--- config.mk ---
export PLATFORM = asap7
export DESIGN_NAME = pifo_task_issuer
export DESIGN_NICKNAME = d
export VERILOG_FILES = /design/src/rtl/pifo_task_pkg.sv /design/src/rtl/pifo_rsp_fifo.sv /design/src/rtl/pifo_task_issuer.sv
export SDC_FILE = /design/constraint.sdc
export NUM_CORES = 1
export LEC_CHECK = 0
export BUFFER_PORTS_ARGS = -buffer_cell BUFx2_ASAP7_75t_R
export CAP_MARGIN = 20
export CORE_MARGIN = 1
export CORE_UTILIZATION = 57
export CORNER = BC
export CTS_CLUSTER_DIAMETER = 40
export DETAILED_ROUTE_END_ITERATION = 10
export PLACE_DENSITY = 0.84
export SYNTH_ARGS = -nofsm -noshare
export SYNTH_HDL_FRONTEND = slang
export SYNTH_SLANG_ARGS = --single-unit
export TNS_END_PERCENT = 100
--- constraint.sdc ---
# times in ps, capacitances in fF
create_clock -name i_clk -period 253 [get_ports i_clk]
set_input_delay 25.3 -clock i_clk [delete_from_list [all_inputs] [get_ports i_clk]]
set_output_delay 25.3 -clock i_clk [all_outputs]
set_load 1 [all_outputs]
--- src/rtl/pifo_task_pkg.sv ---
// rtl/pifo_task_pkg.sv - shared op encoding, issuer state enum and tree-id width helper
package pifo_task_pkg;

    localparam logic OP_POP  = 1'b0;
    localparam logic OP_PUSH = 1'b1;

    typedef enum logic [1:0] {
        S_IDLE,
        S_HOLD,
        S_DRAIN
    } state_e;

    // A single-tree build still needs a one-bit tree-id port.
    function automatic int tidw(input int tree_num);
        return (tree_num <= 1) ? 1 : $clog2(tree_num);
    endfunction

endpackage

--- src/rtl/pifo_rsp_fifo.sv ---
// rtl/pifo_rsp_fifo.sv - first-word-fall-through response buffer with occupancy count
module pifo_rsp_fifo #(
    parameter int DW    = 18,
    parameter int DEPTH = 4,
    localparam int AW   = (DEPTH <= 2) ? 1 : $clog2(DEPTH),
    localparam int CW   = AW + 1
) (
    input  logic          i_clk,
    input  logic          i_rst,
    input  logic          i_wr_valid,
    input  logic [DW-1:0] i_wr_data,
    output logic          o_rd_valid,
    input  logic          i_rd_ready,
    output logic [DW-1:0] o_rd_data,
    output logic [CW-1:0] o_count
);

    localparam logic [CW-1:0] DEPTH_C = CW'(DEPTH);

    logic [DW-1:0] mem_q [DEPTH];
    logic [AW-1:0] wr_ptr_q, wr_ptr_d;
    logic [AW-1:0] rd_ptr_q, rd_ptr_d;
    logic [CW-1:0] count_q, count_d;
    logic          rd_en;
    logic          wr_en;

    // A write into a full buffer is only taken when a read frees a slot in the same cycle.
    always_comb begin
        rd_en    = i_rd_ready && (count_q != '0);
        wr_en    = i_wr_valid && ((count_q != DEPTH_C) || rd_en);
        wr_ptr_d = wr_en ? wr_ptr_q + AW'(1) : wr_ptr_q;
        rd_ptr_d = rd_en ? rd_ptr_q + AW'(1) : rd_ptr_q;
        count_d  = count_q + CW'(wr_en) - CW'(rd_en);
    end

    always_ff @(posedge i_clk) begin
        if (i_rst) begin
            wr_ptr_q <= '0;
            rd_ptr_q <= '0;
            count_q  <= '0;
        end else begin
            wr_ptr_q <= wr_ptr_d;
            rd_ptr_q <= rd_ptr_d;
            count_q  <= count_d;
        end
    end

    always_ff @(posedge i_clk) begin
        if (wr_en) begin
            mem_q[wr_ptr_q] <= i_wr_data;
        end
    end

    assign o_rd_valid = (count_q != '0);
    assign o_rd_data  = o_rd_valid ? mem_q[rd_ptr_q] : '0;
    assign o_count    = count_q;

endmodule

--- src/rtl/pifo_task_issuer.sv ---
// rtl/pifo_task_issuer.sv - PIFO lane push/pop issuer with response buffer; PIFO_ISSUE_STATS_EN adds issue counters
module pifo_task_issuer
    import pifo_task_pkg::*;
#(
    parameter int PTW       = 16,
    parameter int MTW       = 0,
    parameter int TREE_NUM  = 4,
    parameter int RSP_DEPTH = 4,
    localparam int TIDW     = tidw(TREE_NUM),
    localparam int DW       = MTW + PTW,
    localparam int CW       = $clog2(RSP_DEPTH) + 1
) (
    input  logic            i_clk,
    input  logic            i_rst,
    input  logic            i_cmd_valid,
    output logic            o_cmd_ready,
    input  logic            i_cmd_op,
    input  logic [TIDW-1:0] i_cmd_tree_id,
    input  logic [DW-1:0]   i_cmd_data,
    input  logic            i_flush,
    output logic            o_flush_done,
    output logic            o_push,
    output logic            o_pop,
    output logic [TIDW-1:0] o_tree_id,
    output logic [DW-1:0]   o_push_data,
    input  logic            i_task_fifo_full,
    input  logic            i_is_level0_pop,
    input  logic [TIDW-1:0] i_pop_tree_id,
    input  logic [DW-1:0]   i_pop_data,
    output logic            o_rsp_valid,
    input  logic            i_rsp_ready,
    output logic [TIDW-1:0] o_rsp_tree_id,
    output logic [DW-1:0]   o_rsp_data,
    output logic            o_rsp_empty,
    output logic [CW-1:0]   o_outstanding,
    output logic            o_err_spurious
`ifdef PIFO_ISSUE_STATS_EN
    ,
    output logic [31:0]     o_stat_push,
    output logic [31:0]     o_stat_pop,
    output logic [31:0]     o_stat_stall
`endif
);

    localparam logic [CW-1:0] DEPTH_C = CW'(RSP_DEPTH);

    state_e          state_q, state_d;
    logic            hold_op_q;
    logic [TIDW-1:0] hold_tid_q;
    logic [DW-1:0]   hold_data_q;
    logic [CW-1:0]   out_q, out_d;
    logic            err_q;
    logic            cmd_ready;
    logic            load;
    logic            issue_ok;
    logic            push;
    logic            pop;
    logic            flush_done;
    logic            capture;
    logic            stall;
    logic            fifo_valid;
    logic [CW-1:0]   fifo_count;

    always_comb begin
        state_d    = state_q;
        cmd_ready  = 1'b0;
        load       = 1'b0;
        push       = 1'b0;
        pop        = 1'b0;
        stall      = 1'b0;
        flush_done = 1'b0;
        issue_ok   = !i_task_fifo_full && ((hold_op_q == OP_PUSH) || (out_q < DEPTH_C));
        case (state_q)
            S_IDLE: begin
                cmd_ready = !i_flush;
                if (i_cmd_valid && cmd_ready) begin
                    load    = 1'b1;
                    state_d = S_HOLD;
                end else if (i_flush) begin
                    state_d = S_DRAIN;
                end
            end
            S_HOLD: begin
                if (issue_ok) begin
                    push      = (hold_op_q == OP_PUSH);
                    pop       = (hold_op_q == OP_POP);
                    cmd_ready = !i_flush;
                    if (i_cmd_valid && cmd_ready) begin
                        load = 1'b1;
                    end else if (i_flush) begin
                        state_d = S_DRAIN;
                    end else begin
                        state_d = S_IDLE;
                    end
                end else begin
                    stall = 1'b1;
                end
            end
            S_DRAIN: begin
                flush_done = i_flush && (out_q == '0) && !fifo_valid;
                if (!i_flush) begin
                    state_d = S_IDLE;
                end
            end
            default: state_d = S_IDLE;
        endcase
    end

    // Results only count against issued pops; anything else is flagged and dropped.
    always_comb begin
        capture = i_is_level0_pop && (out_q != '0);
        out_d   = out_q + CW'(pop) - CW'(capture);
    end

    always_ff @(posedge i_clk) begin
        if (i_rst) begin
            state_q     <= S_IDLE;
            hold_op_q   <= OP_POP;
            hold_tid_q  <= '0;
            hold_data_q <= '1;
            out_q       <= '0;
            err_q       <= 1'b0;
        end else begin
            state_q <= state_d;
            out_q   <= out_d;
            if (load) begin
                hold_op_q   <= i_cmd_op;
                hold_tid_q  <= i_cmd_tree_id;
                hold_data_q <= (i_cmd_op == OP_PUSH) ? i_cmd_data : '0;
            end
            if (i_is_level0_pop && (out_q == '0)) begin
                err_q <= 1'b1;
            end
        end
    end

    pifo_rsp_fifo #(
        .DW    (TIDW + DW),
        .DEPTH (RSP_DEPTH)
    ) u_rsp_fifo (
        .i_clk      (i_clk),
        .i_rst      (i_rst),
        .i_wr_valid (capture),
        .i_wr_data  ({i_pop_tree_id, i_pop_data}),
        .o_rd_valid (fifo_valid),
        .i_rd_ready (i_rsp_ready),
        .o_rd_data  ({o_rsp_tree_id, o_rsp_data}),
        .o_count    (fifo_count)
    );

    assign o_cmd_ready    = cmd_ready && !i_rst;
    assign o_flush_done   = flush_done;
    assign o_push         = push;
    assign o_pop          = pop;
    assign o_tree_id      = hold_tid_q;
    assign o_push_data    = hold_data_q;
    assign o_rsp_valid    = fifo_valid;
    assign o_rsp_empty    = (o_rsp_data == '1);
    assign o_outstanding  = out_q;
    assign o_err_spurious = err_q;

`ifdef PIFO_ISSUE_STATS_EN
    logic [31:0] stat_push_q, stat_pop_q, stat_stall_q;

    always_ff @(posedge i_clk) begin
        if (i_rst) begin
            stat_push_q  <= '0;
            stat_pop_q   <= '0;
            stat_stall_q <= '0;
        end else begin
            if (push && (stat_push_q != '1)) stat_push_q <= stat_push_q + 32'd1;
            if (pop && (stat_pop_q != '1)) stat_pop_q <= stat_pop_q + 32'd1;
            if (stall && (stat_stall_q != '1)) stat_stall_q <= stat_stall_q + 32'd1;
        end
    end

    assign o_stat_push  = stat_push_q;
    assign o_stat_pop   = stat_pop_q;
    assign o_stat_stall = stat_stall_q;
`else
    logic unused_count;
    assign unused_count = ^fifo_count;
`endif

endmodule

* After elaboration in Yosys (flattened, before gate mapping)
Memory sizes are Yosys's and may differ from the RTL's. A register that Yosys moved wholly into a read port is not among the register bits.
Cells that the tools add are included.
** Storage, ports and cells
- Output and inout port bits :: 46
- Memories :: 1
- RAM bits :: 72
- Flip-flop bits (word level) :: 32
- Logic and storage cells :: 69
- Input bits :: 44
** Memories
- u_rsp_fifo.mem_q :: words 4, width 18, read ports 1, clocked after Yosys merged registers in 1, wr ports 1, RTL line pifo_rsp_fifo.sv:20 : logic [DW-1:0] mem_q [DEPTH];
** Operators by class
- Eq/ne operators :: 8
- Magnitude comparators :: 1
- Bitwise logic cells :: 1
- Add/subtract/negate cells :: 6
- Multiplexer cells :: 23
- Reductions and logical operators :: 20
** Operator list (number)
- two-way mux 18 bit :: 1
- == test 16 bit, second input constant :: 1
- two-way mux 16 bit :: 1
- two-way mux 2 bit :: 8
- two-way mux 1 bit :: 10
- logical AND 1 bit :: 9
- adder 3 x 1 -> 3 bit :: 2
- inequality test 2 bit, second input constant :: 3
- inequality test 3 bit, second input constant :: 2
- one-hot mux 2 bit (3 select lines) :: 1
- nonzero test 3 bit :: 2
- subtractor 3 x 1 -> 3 bit :: 2
- adder 2 x 1 -> 2 bit, second input constant :: 2
- logical NOT 1 bit :: 4
- one-hot mux 1 bit (2 select lines) :: 2
- AND reduction 4 bit :: 1
- logical NOT 3 bit :: 1
- < comparator 3 bit, second input constant :: 1
- == test 2 x 1 -> 1 bit, second input constant :: 1
- == test 2 bit, second input constant :: 1
- logical NOT 2 bit :: 1
- logical OR 1 bit :: 2
- inverter 1 bit :: 1

* Longest topological paths before layout
Gate-level depths: netlist (run 1).
- Depth after elaboration :: 7
- Mapped depth :: 8
- Gate-level depth less buffers :: 7

* Hierarchy
Synthesis (run 1) repeated with hierarchy kept, for this count alone.
** Second synthesis, totals
- Cell total of the unflattened synthesis :: 606
- Area, all modules :: 77.289 um^2
** Modules (own cells, without submodules)
- pifo_rsp_fifo :: sequential area each 23.620 um^2, area each 55.637 um^2, instances 1, cells each 444
- pifo_task_issuer :: sequential area each 7.290 um^2, area each 21.651 um^2, instances 1, cells each 162

* Worst setup path after synthesis (run 1)
Ideal clock, no wire load.
- Path type :: reg-to-output
- From :: reg (tool-made name)
- To :: out o_rsp_empty
- Path slack :: 55.9 ps
- Data arrival time :: 171.8 ps
- Required time :: 227.7 ps
- Cell stages (with the launch flop) :: 7
- Buffers on the path :: 1
- Cell sequence :: DFFHQNx1 INVx2 BUFx2 OA211x2 AO21x1 AND5x1 AND4x2
** RTL lines
- to (decl) :: RTL line pifo_task_issuer.sv:34 : output logic o_rsp_empty,

==> results.yml, run 1 <==
status:
  status: "finished with violations"
  violations: "negative setup slack"
layout:
  multi_input_area_um2: 35.5
  seqCellArea_um2: 30.9
  post_route_cells_drive_above_1_share_pct: 34.4
  layout.nets: 747
  n_antenna_cell: 0
  num-fill-cells: 622
  syn2layout_area_growth_pct: 16.2
place:
  hpwl_um: 990
  gp_congestion: 0.572
  place_worst_setup_slack_ps: 23.2
  io_buffers: 89
synthesis:
  synth.yosys.seq_area_share_pct: 41.9
  syn_avg_cell_area_um2: 0.124
  netlist_area_um2: 73.7
  ys.flop_type: "DFFHQNx1"
  synth-seq-cells: 106
  synth_cells: 596
  postSynth.asyncResetShare_pct: 0
  yosys_warnings: 1
  synth.distinct_cells: 32
  syn_nets: 641
worst_setup_path:
  critical_path_class: "reg -> out"
  cp-start-kind: "register"
  crit_chain: "BUFx6f, BUFx6f, NAND2x1, OA211x2, OA22x2, AND5x2, AND4x2, BUFx3"
  critPathCaptureType: "primary output"
  crit_top_cell: "BUFx6f"
  crit_path_max_fanout: 5
  crit_required_ps: 228
  slowest_stage: "DFFHQNx2"
  crit_buf_inv: 3
  crit_family: "simple AND/OR/NAND/NOR gates"
  slowest_delay_ps: 46
  worst_ep_arrival_time_ps: 245
route:
  wl_um: 1450
  drt_iter0_markers: 134
  viasPerCell: 6.96
  drc_errors: 0
  routedWlPerCell_um: 1.84
  ant_nets: 0
  dr_total_vias: 5487
  first_pass_iters: 3
sta:
  setup_slack_ps: -17.5
  fin_crit_sh_pct: 107
  tightest_slew_ps: 78.4
  rsz0062_at_grt: "yes"
  finalHoldViolCount: 0
  max_freq_ghz: 3.70
  fin_crit_ps: 270
  setup_violations: 1
  clock_skew_ps: 3.31
  slew_violations: 0
  max-slew-margin-rel_pct: 75.5
global_routing:
  grt_pass1_vias: 5210
  grt_max_degree: 37
  grt_use_total_pct: 10.1
  overflow: 0
  grt_pass1_wl_um: 2360
clocking:
  clk_pin_slew_ps: 23
  clock-sinks: 106
  cts_buffers: 9
  cts_buffer_depth: 2
  cts_tree: "built"
  cts-root-buf: "BUFx4"
  clock_latency_ps: 49
  htree_num_levels: 3
floorplan:
  rows: 41
  start_util_pct: 58.7
  die_h_um: 13.4
  pin_count: 90
  die_x_um: 13.4
  fp.dieArea_um2: 179
  core-area_um2: 126
pwr:
  ir_drop_v: 0.00845
  p_leak_nw: 57.7
  total_power_mw: 2.39
  power.density_nw_per_um2: 27900
worst_hold_path:
  min_path_type: "in -> reg"
run:
  drv_cap: 0
state kept, by name (all words and copies together) (netlist names), named ones only:
register and flops:
o_tree_id 2, u_rsp_fifo.o_count 3, o_push_data 16, u_rsp_fifo.wr_ptr_q 2, o_err_spurious 1, hold_op_q 1, state_q 2, o_outstanding 3
u_rsp_fifo.mem_q 72, u_rsp_fifo.rd_ptr_q 2
kinds of logic after synthesis:
group | count (synthesis) | synth area share, %
adders and majority gates | 2 | 0.455
and+or+nand+nor | 214 | 26.5
DFF | 106 | 41.9
AOI/OAI and AO/OA | 150 | 20.3
xor gates and xnor gates | 3 | 0.653
buffers and inverters | 121 | 10.2
metrics by stage:
stage	cell area (um2)	util, %	cells	TNS (ps)	hold WS [ps]
6_report	85.7	68.3	788	-17.5	1.33
2_1_floorplan	73.7	-	596	0	24.8
3_3_place_gp	80.2	63.9	740	0	40.2
4_1_cts	85.2	67.9	783	-17.0	0.158
5_1_grt	85.7	68.3	788	-23.2	0.0299
3_5_place_dp	80.2	63.9	740	0	40.8
layer usage:
metal | global-route usage [%] | up-vias | wire [um]
M3 | 20.8 | 359 | 717
M2 | 20.9 | 2894 | 513
M4 | 5.37 | 41 | 189
M1 | - | 2193 | -
M6 | 0 | 0 | 0
M7 | 0 | - | 0
M5 | 2.21 | 0 | 33
placed cells by master, fill, tap and decap left out, drive strengths merged:
cell	synthesis	final
BUF	43	151
DFFHQN	106	106
AO21	86	86
INV	78	80
NOR2	66	66
NAND2	41	41
OA211	32	32
AND4	31	31
AND3	28	28
OA21	23	23
OR3	22	22
AND2	18	18
OA22	3	3
XNOR2	3	3
OR4	2	2
AOI211	2	2
NOR3	2	2
OAI21	2	2
AND5	2	2
NAND3	1	1
AOI21	1	1
AO211	1	1
OR2	1	1
MAJ	1	1
FA	1	1
worst reg2reg max path, stage delays in order (launching register included):
cell and delay (ps):
DFFHQNx1 58, AND2x2 25, AOI211x1 26, AND3x1 23
BUFx6f 25, NAND2x1 22, OA21x2 17
report_power, final:
part | switching [mW] | internal [mW]
Sequential | 0.132 | 0.950
Clock | 0.210 | 0.226
Combinational | 0.412 | 0.464
final timing paths:
path                            from                       to  slack, ps  depth (start not counted)
min                   i_pop_data[12]  u_rsp_fifo.mem_q[1][12]          1                          3
max reg2reg    u_rsp_fifo.o_count[1]  u_rsp_fifo.mem_q[2][12]         52                          6
max                         register              o_rsp_empty        -17                          8
min reg2reg  u_rsp_fifo.mem_q[3][14]  u_rsp_fifo.mem_q[3][14]         45                          2
layout make-up:
cell class                      count  share of cell area (%)
Multi-Input combinational cell    369                    41.5
Sequential cell                   106                    36.1
Timing Repair Buffer              138                    13.0
Inverter                           78                    4.02
Tap cell                           82                    2.79
Clock buffer                       13                    2.45
Clock inverter                      2                   0.170
timing repair:
action / CTS / global route
endpoints found under the hold margin: 57 / 5
resized for setup: 12 / 4
hold buffers: 21 / 5
pin swaps: 5 / 3
gates cloned: 3 / 0
setup buffers: 4 / 0
endpoints found under the setup margin: 3 / 15
cells in the mapped netlist (2+ instances only):
cell type	number	share of area [%]
OR3x1	22	2.6
BUFx4f	4	0.63
BUFx6f	6	1.2
AO21x1	86	10
XNOR2x2	3	0.65
OA21x2	23	3.2
AND5x1	2	0.32
DFFHQNx1	106	42
NOR3x1	2	0.44
INVx2	2	0.16
AND4x1	30	4.2
NAND2x1	41	4.9
AND2x2	18	2.1
BUFx3	10	1.2
NOR2x1	66	7.8
AND3x1	27	3.2
BUFx2	22	2.2
OA22x2	3	0.59
AOI211x1	2	0.47
INVx1	76	4.5
OR4x1	2	0.28
OAI21x1	2	0.32
OA211x2	32	5.1
(Power assumes the default switching activity.)
==> run 2, diff against run 1 <==
--- a/config.mk
+++ b/config.mk
@@ -7,12 +7,13 @@
 export LEC_CHECK = 0
 export BUFFER_PORTS_ARGS = -buffer_cell BUFx2_ASAP7_75t_R
 export CAP_MARGIN = 20
-export CORE_MARGIN = 1
+export CORE_MARGIN = 1.5
 export CORE_UTILIZATION = 57
 export CORNER = BC
 export CTS_CLUSTER_DIAMETER = 40
 export DETAILED_ROUTE_END_ITERATION = 10
 export PLACE_DENSITY = 0.84
+export RECOVER_POWER = 25
 export SYNTH_ARGS = -nofsm -noshare
 export SYNTH_HDL_FRONTEND = slang
 export SYNTH_SLANG_ARGS = --single-unit
==> run 2 against run 1 <==
  * The flow still finishes with violations (negative setup slack)
  * Global-route usage shrank 1.5 points
  * Sequential power about the same
  * Cell count shrank 0.13%
  * Non-clock buffer count is 2 lower
  * Sequential cell count unchanged
  * Die area increased by 16%
  * Largest power group unchanged
  * Highest routed layer unchanged
==> results.yml, run 2 (synthesis gave the netlist of run 1 again) <==
worst_setup_path:
  r2r-start: "o_outstanding[2]"
  critPathCaptureType: "primary output"
  slowest_stage: "DFFHQNx2"
  crit_family: "simple AND/OR/NAND/NOR gates"
  slowest_delay_ps: 50
  crit_required_ps: 228
  r2r_cells: 6
  reg2reg_to: "o_push_data[5]"
  crit_path_max_fanout: 24
  cp-start-kind: "register"
  crit_chain: "BUFx6f, NAND2x1, OA211x2, OA22x2, AND5x1, AND4x2, BUFx2"
  worst_ep_arrival_time_ps: 251
  critical_path_class: "reg -> out"
  r2r_slack_ps: 36
  crit_buf_inv: 2
status:
  status: "finished with violations"
  violations: "negative setup slack"
sta:
  fin_crit_ps: 276
  setup_slack_ps: -23.4
  rsz0062_at_grt: "yes"
  max-slew-margin-rel_pct: 60.7
  clock_skew_ps: 3.84
  whs_ps: 1.71
  tightest_slew_ps: 126
  slew_violations: 0
  max_freq_ghz: 3.62
  fin_crit_sh_pct: 109
  fin_tns_setup_ps: -23.4
  setup_violations: 1
  finalHoldViolCount: 0
place:
  place_worst_setup_slack_ps: 36.8
  io_buffers: 89
  hpwl_um: 1020
  gp_congestion: 0.564
  dp.cells: 741
global_routing:
  grt_max_degree: 41
  grt_pass1_vias: 5107
  grt_pass1_wl_um: 2360
  overflow: 0
  grt_use_total_pct: 8.56
floorplan:
  start_util_pct: 58.7
  pin_count: 90
  rows: 41
  die_h_um: 14.4
  core-area_um2: 126
  die_x_um: 14.4
  fp.dieArea_um2: 207
layout:
  largest_register: "u_rsp_fifo.mem_q"
  post_layout_nonfiller_instances: 787
  layout_commonest_cell: "BUFx2"
  syn2layout_area_growth_pct: 15.2
  layout.nets: 745
  largest_reg_flops: 72
  n_antenna_cell: 0
  seqCellArea_um2: 30.9
  post_route_cells_drive_above_1_share_pct: 33.6
  num-fill-cells: 638
  multi_input_area_um2: 35.3
  final_cell_mix: "120 x BUFx2, 105 x DFFHQNx1, 86 x AO21x1"
pwr:
  switching_share_pct: 31.5
  power.density_nw_per_um2: 28100
  p_leak_nw: 55.9
  seqPwrFrac_pct: 45.2
  clockPowerShare_pct: 19.0
  total_power_mw: 2.39
  p_switching_uw: 751
  intPower_mw: 1.64
  ir_drop_v: 0.00763
  combPwrFrac_pct: 35.8
worst_hold_path:
  hold_path_depth: 3
  min_path_type: "in -> reg"
  holdPathEnd: "o_push_data[9]"
  worstHoldStart: "i_cmd_data[9]"
run:
  drv_cap: 0
clocking:
  clk_pin_slew_ps: 23
  cts_buffers: 9
  cts_tree: "built"
  cts-root-buf: "BUFx4"
  htree_num_levels: 3
  clock-sinks: 106
  clock_latency_ps: 51
  cts_buffer_depth: 2
route:
  wl_um: 1450
  first_pass_iters: 4
  ant_nets: 0
  routedWlPerCell_um: 1.84
  viasPerCell: 6.89
  drc_errors: 0
  drt_iter0_markers: 95
  dr_total_vias: 5423
## run 2: timing repair
action,4_1_cts,5_1_grt
hold buffers,21,9
setup buffers,0,0
endpoints found under the hold margin,68,12
setup endpoints to repair,1,10
gates resized for setup,0,1
## run 2: how the worst max path moves through the flow
stage          slack (ps)     start  cells past startpoint          end
2_1_floorplan          56  register                      6  o_rsp_empty
3_3_place_gp           37  register                      7  o_rsp_empty
3_5_place_dp           37  register                      7  o_rsp_empty
4_1_cts               -21  register                      7  o_rsp_empty
5_1_grt               -29  register                      7  o_rsp_empty
6_report              -23  register                      7  o_rsp_empty
## run 2: metrics by stage
| step | utilization (%) | instance area [um2] |
|---|---|---|
| floorplan | - | 73.7 |
| global placement | 64.1 | 80.4 |
| detailed placement | 64.1 | 80.4 |
| CTS | 67.2 | 84.4 |
| global route | 67.7 | 84.9 |
| finish | 67.7 | 84.9 |
## run 2: worst reg2reg max path: cells and delay by family (launching register included)
kind / cells / stage delay, ps
simple gates: 2 / 59
buf+inv: 2 / 69
flops: 1 / 47
compound gates: 2 / 43
## run 2: per-layer routing
metal  global-route usage, %  vias up  wire [um]
M1                         -     2190          -
M2                      18.3     2862        530
M3                      17.0      329        695
M4                      4.81       42        195
M5                      1.77        0         29
M6                         0        0          0
M7                         0        -          0
## run 2: final cells by class
class,count,area share (%)
clock inverters,3,0.309
multi-input cells,369,41.5
well taps,82,2.82
clock buffers,13,2.52
flip-flops and latches,106,36.4
inverters,78,4.03
repair buffers,136,12.4
## run 2: power groups by stage
stage                     clock network (mW)  registers, mW  logic (mW)
after floorplan                            0           1.09       0.749
after global placement                     0           1.11       0.829
after detailed placement                   0           1.11       0.841
after CTS                              0.456           1.08       0.852
after global routing                   0.473           1.09       0.895
final                                  0.454           1.08       0.854
